File: config.mk
export PLATFORM = ihp-sg13g2
export DESIGN_NAME = wb_regfile
export DESIGN_NICKNAME = d
export VERILOG_FILES = /design/src/rtl/wb_regfile.sv
export SDC_FILE = /design/constraint.sdc
export NUM_CORES = 2
export LEC_CHECK = 0
export ABC_CLOCK_PERIOD_IN_PS = 6500
export BUFFER_PORTS_ARGS = -buffer_cell sg13g2_buf_4
export CORE_MARGIN = 20
export CORE_UTILIZATION = 62
export CTS_BUF_LIST = sg13g2_buf_4 sg13g2_buf_8 sg13g2_buf_16
export DETAILED_ROUTE_END_ITERATION = 8
export PLACE_DENSITY = 0.83
export SYNTH_ARGS = -nofsm -noshare
export SYNTH_HDL_FRONTEND = slang
export SYNTH_SLANG_ARGS = --single-unit
File: constraint.sdc
create_clock -name clk -period 6.5 [get_ports clk]
set_clock_uncertainty 0.2 [all_clocks]
set_input_delay 1.95 -clock clk [delete_from_list [all_inputs] [get_ports clk]]
set_output_delay 1.95 -clock clk [all_outputs]
set_load 0.02 [all_outputs]
File: src/rtl/wb_regfile.sv
// wb_regfile: write-back stage and 32x32 architectural register file.
// Selects the write-back data (load data vs ALU result), commits it to the
// register file, serves two combinational read ports for ID, and counts
// committed register writes.
// Optional feature macro: WB_BYPASS_EN. When it is defined, a write-through
// bypass returns the committing value on a read port in the same cycle.
// Register 0 is hardwired to zero in both builds.

module wb_regfile #(
   parameter int DATA_W = 32,
   parameter int ADDR_W = 5
) (
   input  logic              clk,
   input  logic              reset,         // asynchronous, active-low
   input  logic [DATA_W-1:0] wb_read_data,
   input  logic [DATA_W-1:0] wb_alu_result,
   input  logic [ADDR_W-1:0] wb_rw,
   input  logic              wb_memtoreg,
   input  logic              wb_regwrite,
   input  logic [ADDR_W-1:0] ra,
   input  logic [ADDR_W-1:0] rb,
   output logic [DATA_W-1:0] busA,
   output logic [DATA_W-1:0] busB,
   output logic [DATA_W-1:0] wb_data,
   output logic [31:0]       wb_count
);

   localparam int NREG = 1 << ADDR_W;

   logic [DATA_W-1:0] regs_q [NREG];
   logic [DATA_W-1:0] regs_d [NREG];
   logic [31:0]       wb_count_q;
   logic [31:0]       wb_count_d;
   logic              commit;

   // Write-back data select and commit qualifier; a write to r0 is not a commit.
   always_comb begin
      wb_data = wb_memtoreg ? wb_read_data : wb_alu_result;
      commit  = wb_regwrite && (wb_rw != '0);
   end

   // Next register-file contents: copy current state, apply the commit,
   // and keep r0 pinned at zero so its flops never hold anything else.
   always_comb begin
      for (int i = 0; i < NREG; i++) begin
         regs_d[i] = regs_q[i];
      end
      if (commit) begin
         regs_d[wb_rw] = wb_data;
      end
      regs_d[0] = '0;
   end

   // Commit counter; wraps silently at 2^32.
   always_comb begin
      wb_count_d = wb_count_q + {31'b0, commit};
   end

   // Register-file and counter state; reset clears everything and overrides
   // any commit presented on the same edge.
   always_ff @(posedge clk or negedge reset) begin
      if (!reset) begin
         for (int i = 0; i < NREG; i++) begin
            regs_q[i] <= '0;
         end
         wb_count_q <= '0;
      end else begin
         for (int i = 0; i < NREG; i++) begin
            regs_q[i] <= regs_d[i];
         end
         wb_count_q <= wb_count_d;
      end
   end

   // Combinational read ports; r0 reads zero even when bypass would match.
   always_comb begin
      busA = regs_q[ra];
      busB = regs_q[rb];
`ifdef WB_BYPASS_EN
      if (commit && (ra == wb_rw)) begin
         busA = wb_data;
      end
      if (commit && (rb == wb_rw)) begin
         busB = wb_data;
      end
`endif
      if (ra == '0) begin
         busA = '0;
      end
      if (rb == '0) begin
         busB = '0;
      end
   end

   assign wb_count = wb_count_q;

endmodule
* After elaboration in Yosys (flattened, before gate mapping) *
Cells that the tools add are included.

storage, ports and cells
  register bits after elaboration = 1024
  bits of input ports = 83
  output and inout bits = 128
  logic and storage cells = 57

operators by class
  add/sub/neg operators = 1
  order comparisons = 4
  multiplexer cells = 12
  bitwise gates (word level) = 3
  reductions and logical operators = 5

operators by type and width
  cell                                                                          count
  1024-bit bitwise mux                                                          1
  32-bit binary-select mux with 5-bit select                                    2
  32-bit 2-to-1 mux                                                             8
  32-bit demux with 5-bit select                                                1
  32-bit by 1-bit adder with 32-bit output                                      1
  6-bit greater-or-equal comparator, second input constant                      3
  5-bit inverter with 6-bit output                                              3
  5-bit logical NOT                                                             2
  6-bit by 1-bit less-than comparator with 1-bit output, second input constant  1
  5-bit nonzero test                                                            1
  1-bit logical AND                                                             2

* Longest topological paths before layout *
  depth after elaboration = 6
  gate-level depth with buffers = 9
  gate-level depth less buffers = 5

* Least setup slack after synthesis *
OpenSTA, ideal clock, no wires.

  path type = input -> output
  from = input rb[0]
  to = output busB[11]
  arrival time = 3019 ps
  required time = 4350 ps
  path slack = 1331 ps
  stages = 7
  buffers on the path = 4
  path through = buf_4 buf_4 buf_2 buf_2 mux4_1 a221oi_1 a22oi_1

on the way
  longest elaborated chain between the ends = 5
  elaborated cells between the ends (all ways) = 6
  those cells by class = 4 x mux; 1 x bitwise; 1 x reduce/logical

ends and longest elaborated chain
  item                                                    RTL line  text
  start: declaration                                      21        input logic [ADDR_W-1:0] rb,
  5-bit inverter with 6-bit output (not written as such)  78        busB = regs_q[rb];
  32-bit binary-select mux with 5-bit select              78
  32-bit 2-to-1 mux (not written as such) (2 in series)   78
  32-bit 2-to-1 mux *                                     90        if (rb == '0) begin
  end: declaration                                        23        output logic [DATA_W-1:0] busB,

Every way passes the cells marked *; elsewhere a longest branch is shown, timed or not. The select of a mux whose other input is x is not followed.

* Worst setup path in the final report *
  from = input ra[1]
  to = output busA[0]

on the way
  longest elaborated chain between the ends = 5
  elaborated cells between the ends (all ways) = 6
  those cells by class = 4 x mux; 1 x bitwise; 1 x reduce/logical

ends and longest elaborated chain
  item                                                    RTL line  text
  start: declaration                                      20        input logic [ADDR_W-1:0] ra,
  5-bit inverter with 6-bit output (not written as such)  77        busA = regs_q[ra];
  32-bit binary-select mux with 5-bit select              77
  32-bit 2-to-1 mux (not written as such) (2 in series)   77
  32-bit 2-to-1 mux *                                     87        if (ra == '0) begin
  end: declaration                                        22        output logic [DATA_W-1:0] busA,

Marks and branches as above.

==> impl_metrics.csv <==
group,metric,value,unit
drt,wl_metal4,29.96,mm
synthesis,syn_nets,5163,
hold_path,min_from,"wb_count[31]$_DFF_PN0_",
worst_setup_path,cp_data_required_time,4350,ps
clock_network,htree_levels,5,
synthesis,synth.area.top_cells,"dfrbpq_1, mux4_1, a21oi_1",
synthesis,ys_seq_area_share,50.38,%
run_status,violations,"max-fanout violations",
worst_setup_path,rr_startpoint,"wb_count[4]$_DFF_PN0_",
die,rows,105,
placed_design,portBuffers,210,
die,taps,0,
clock_network,clk-insertion-delay-late,410,ps
power_and_ir_drop,p_per_area,179.8,nW/µm²
synthesis,synthFlopType,"dfrbpq_1",
drt,wl_metal2,118.2,mm
die,core_area,158900,µm²
power_and_ir_drop,ir_worst_vdd,2.948,mV
worst_setup_path,cp_num_buf_inv,5,
sta,fin_tns_setup,0,ps
sta,setup_viol,0,
final_layout,drive_above_1_share,7.785,%
synthesis,synth_top_cell_area_share,50.38,%
worst_setup_path,crit_cells,8,
synthesis,synth.distinct_cells,32,
drt,ant_nets,0,
sta,drv_fanout,1,
grt,grt_pass1_vias,45781,
job,cap_violations,0,
sta,grt_setup_unrepaired,"no",
worst_setup_path,slowest_delay,450,ps
worst_setup_path,start_kind,"input pin",
drt,drcViolationCount,0,
synthesis,syn_area,99580,µm²
grt,grt.total_usage,16.98,%
final_layout,nFillCells,6162,
die,die_w,440.8,µm
clock_network,clk_pin_slew,20,ps
die,start_util,62.67,%
grt,grt-ovfl-total,0,
clock_network,cts_root_buffer,"buf_16",
sta,drv_slew,0,
worst_setup_path,critPathMaxFanout,8,
worst_setup_path,ff2ff_path_depth,5,
final_layout,multi_input_area,43800,µm²
run_status,run_status,"finished with violations",
clock_network,clk_path_buf_depth,4,
sta,hold_slack,77.13,ps
clock_network,cts_num_sinks,1024,
sta,slew-limit-headroom,60.52,%
power_and_ir_drop,power,0.02018,W
drt,drt-initial-drc-count,5179,
synthesis,ys_ff_latch,1024,
hold_path,hp-class,"reg -> reg",
synthesis,yosys_warnings,1,
grt,grt_start_max_net_pins,17,
clock_network,cts_tree,"built",
worst_setup_path,critPathArrivalTime,3910,ps
drt,wl_per_cell,45.52,µm
synthesis,avgSynthCellArea,19.60,µm²
worst_setup_path,reg2reg_slack,4700,ps
clock_network,cts_setup_buffers,0,
worst_setup_path,path_delay_family,"buffers and inverters",
clock_network,cts-hold-fix-buffers,0,
final_layout,syn_to_final_growth,12.75,%
placed_design,place_hpwl,191.1,mm
worst_setup_path,crit_start,"ra[1]",
worst_setup_path,worst_setup_path_end_kind,"primary output",
drt,metal3_wirelength,114.2,mm
worst_setup_path,reg2reg_to,"wb_count[18]$_DFF_PN0_",
drt,vias,48566,
die,die-area,194300,µm²
die,die_h,440.8,µm
sta,timing_worst_slew_pin_value,990.0,ps
sta,hold_viol_final,0,
worst_setup_path,critPathKind,"in -> out",
final_layout,design_area,112300,µm²
drt,avgViaCountPerCell,8.365,
die,io_pins,211,
grt,grt_pass1_wl,383.0,mm
clock_network,cts-buffers-inserted,177,
sta,fmax,164.9,MHz
drt,firstDrtPassIters,5,
sta,layout_min_cycle_time,6065,ps
final_layout,num_antenna_cells,0,
worst_setup_path,setup.worst_path.end,"busA[0]",
worst_setup_path,worstPathCellList,"buf_4, inv_1, buf_1, buf_1, mux2_1, o21ai_1, o21ai_1, buf_4",
synthesis,yosysTopAreaCell,"dfrbpq_1",
final_layout,register_area,50160,µm²
placed_design,place.gp.congestion,0.5337,
power_and_ir_drop,cellLeakagePower,3895,nW
final_layout,fin_nets,5891,
sta,fin_crit_sh,93.30,%
grt,antenna_found_initial,0,
clock_network,ctsResizeCount,0,
drt,drt_wl_total,264.3,mm
synthesis,synthCells,5080,
worst_setup_path,crit_slowest_cell,"buf_1",
placed_design,dpl_cell_area,104200,µm²
## per-stage QoR
step	std cells	setup WS, ps	util (%)
after floorplan	5080	1331	-
after global placement	5629	557.6	65.61
after detailed placement	5629	528.7	65.61
after CTS	5806	516.7	70.66
after global routing	5806	434.3	70.66
final	5806	435.2	70.66
## worst min-delay path by stage
stage	to	slack, ps	cells after the start
after floorplan	regs_q[900]$_DFFE_PN0P_	70	2
after global placement	wb_count[31]$_DFF_PN0_	70	1
after detailed placement	wb_count[31]$_DFF_PN0_	80	1
after CTS	wb_count[31]$_DFF_PN0_	80	1
after global routing	wb_count[31]$_DFF_PN0_	100	1
final	wb_count[31]$_DFF_PN0_	80	1
## where the power goes
part           switching (W)  total (W)  internal, W
clock                0.00200    0.00597      0.00396
sequential          0.000851     0.0112       0.0104
combinational        0.00150    0.00300      0.00150
total                0.00435     0.0202       0.0158
## layer usage
layer	share of wire [%]	GRT usage, %	vias to the layer above
Metal2	45	40.70	23646
Metal3	43	26.26	3794
Metal4	11	2.339	166
Metal1	-	-	20960
Metal5	0.73	0.2148	-
## final cells by class
| class | count | share of cell area (%) |
|---|---|---|
| Sequential cell | 1024 | 44.68 |
| Multi-Input combinational cell | 3419 | 39.01 |
| Timing Repair Buffer | 1140 | 8.930 |
| Clock buffer | 177 | 7.151 |
| Inverter | 46 | 0.2246 |
## state kept, by name (all words and copies together) (netlist names)
| register | flops |
|---|---|
| wb_count | 32 |
| regs_q | 992 |
## cells by family (layout without fill, tap and decap cells)
logic type | count (synthesis) | in the layout | synth area share [%]
AND/OR/NAND/NOR | 1408 | 1408 | 10.78
AO/OA/AOI/OAI | 1395 | 1395 | 13.40
flip-flops | 1024 | 1024 | 50.38
buffers and inverters | 637 | 1363 | 5.638
multiplexers | 584 | 584 | 19.34
XOR/XNOR | 32 | 32 | 0.4665
## synthesized netlist by cell type, drive strengths merged, types with 10 or more instances
| master | count |
|---|---|
| inv | 46 |
| a22oi | 161 |
| dfrbpq | 1024 |
| nand4 | 10 |
| buf | 591 |
| a221oi | 67 |
| nand3 | 29 |
| a21o | 10 |
| nand2 | 191 |
| nor2 | 990 |
| and2 | 24 |
| nor2b | 54 |
| mux4 | 434 |
| xnor2 | 28 |
| o21ai | 193 |
| mux2 | 150 |
| nand2b | 74 |
| a21oi | 964 |
## placed cells by master, fill, tap and decap left out, types with 10 or more instances in the layout
| cell type | Yosys | layout |
|---|---|---|
| a221oi_1 | 67 | 67 |
| and2_1 | 24 | 24 |
| buf_2 | 391 | 46 |
| dfrbpq_1 | 1024 | 1024 |
| buf_4 | 32 | 221 |
| nand2_1 | 191 | 191 |
| inv_1 | 45 | 45 |
| mux2_1 | 150 | 150 |
| a21o_1 | 10 | 10 |
| buf_16 | 0 | 177 |
| o21ai_1 | 193 | 193 |
| nand3_1 | 29 | 29 |
| nor2_1 | 990 | 990 |
| nand4_1 | 10 | 10 |
| a22oi_1 | 161 | 161 |
| a21oi_1 | 964 | 964 |
| xnor2_1 | 28 | 28 |
| nor2b_1 | 54 | 54 |
| nand2b_1 | 74 | 74 |
| mux4_1 | 434 | 434 |
| buf_1 | 160 | 869 |
Power figures use the tool's default switching activity.
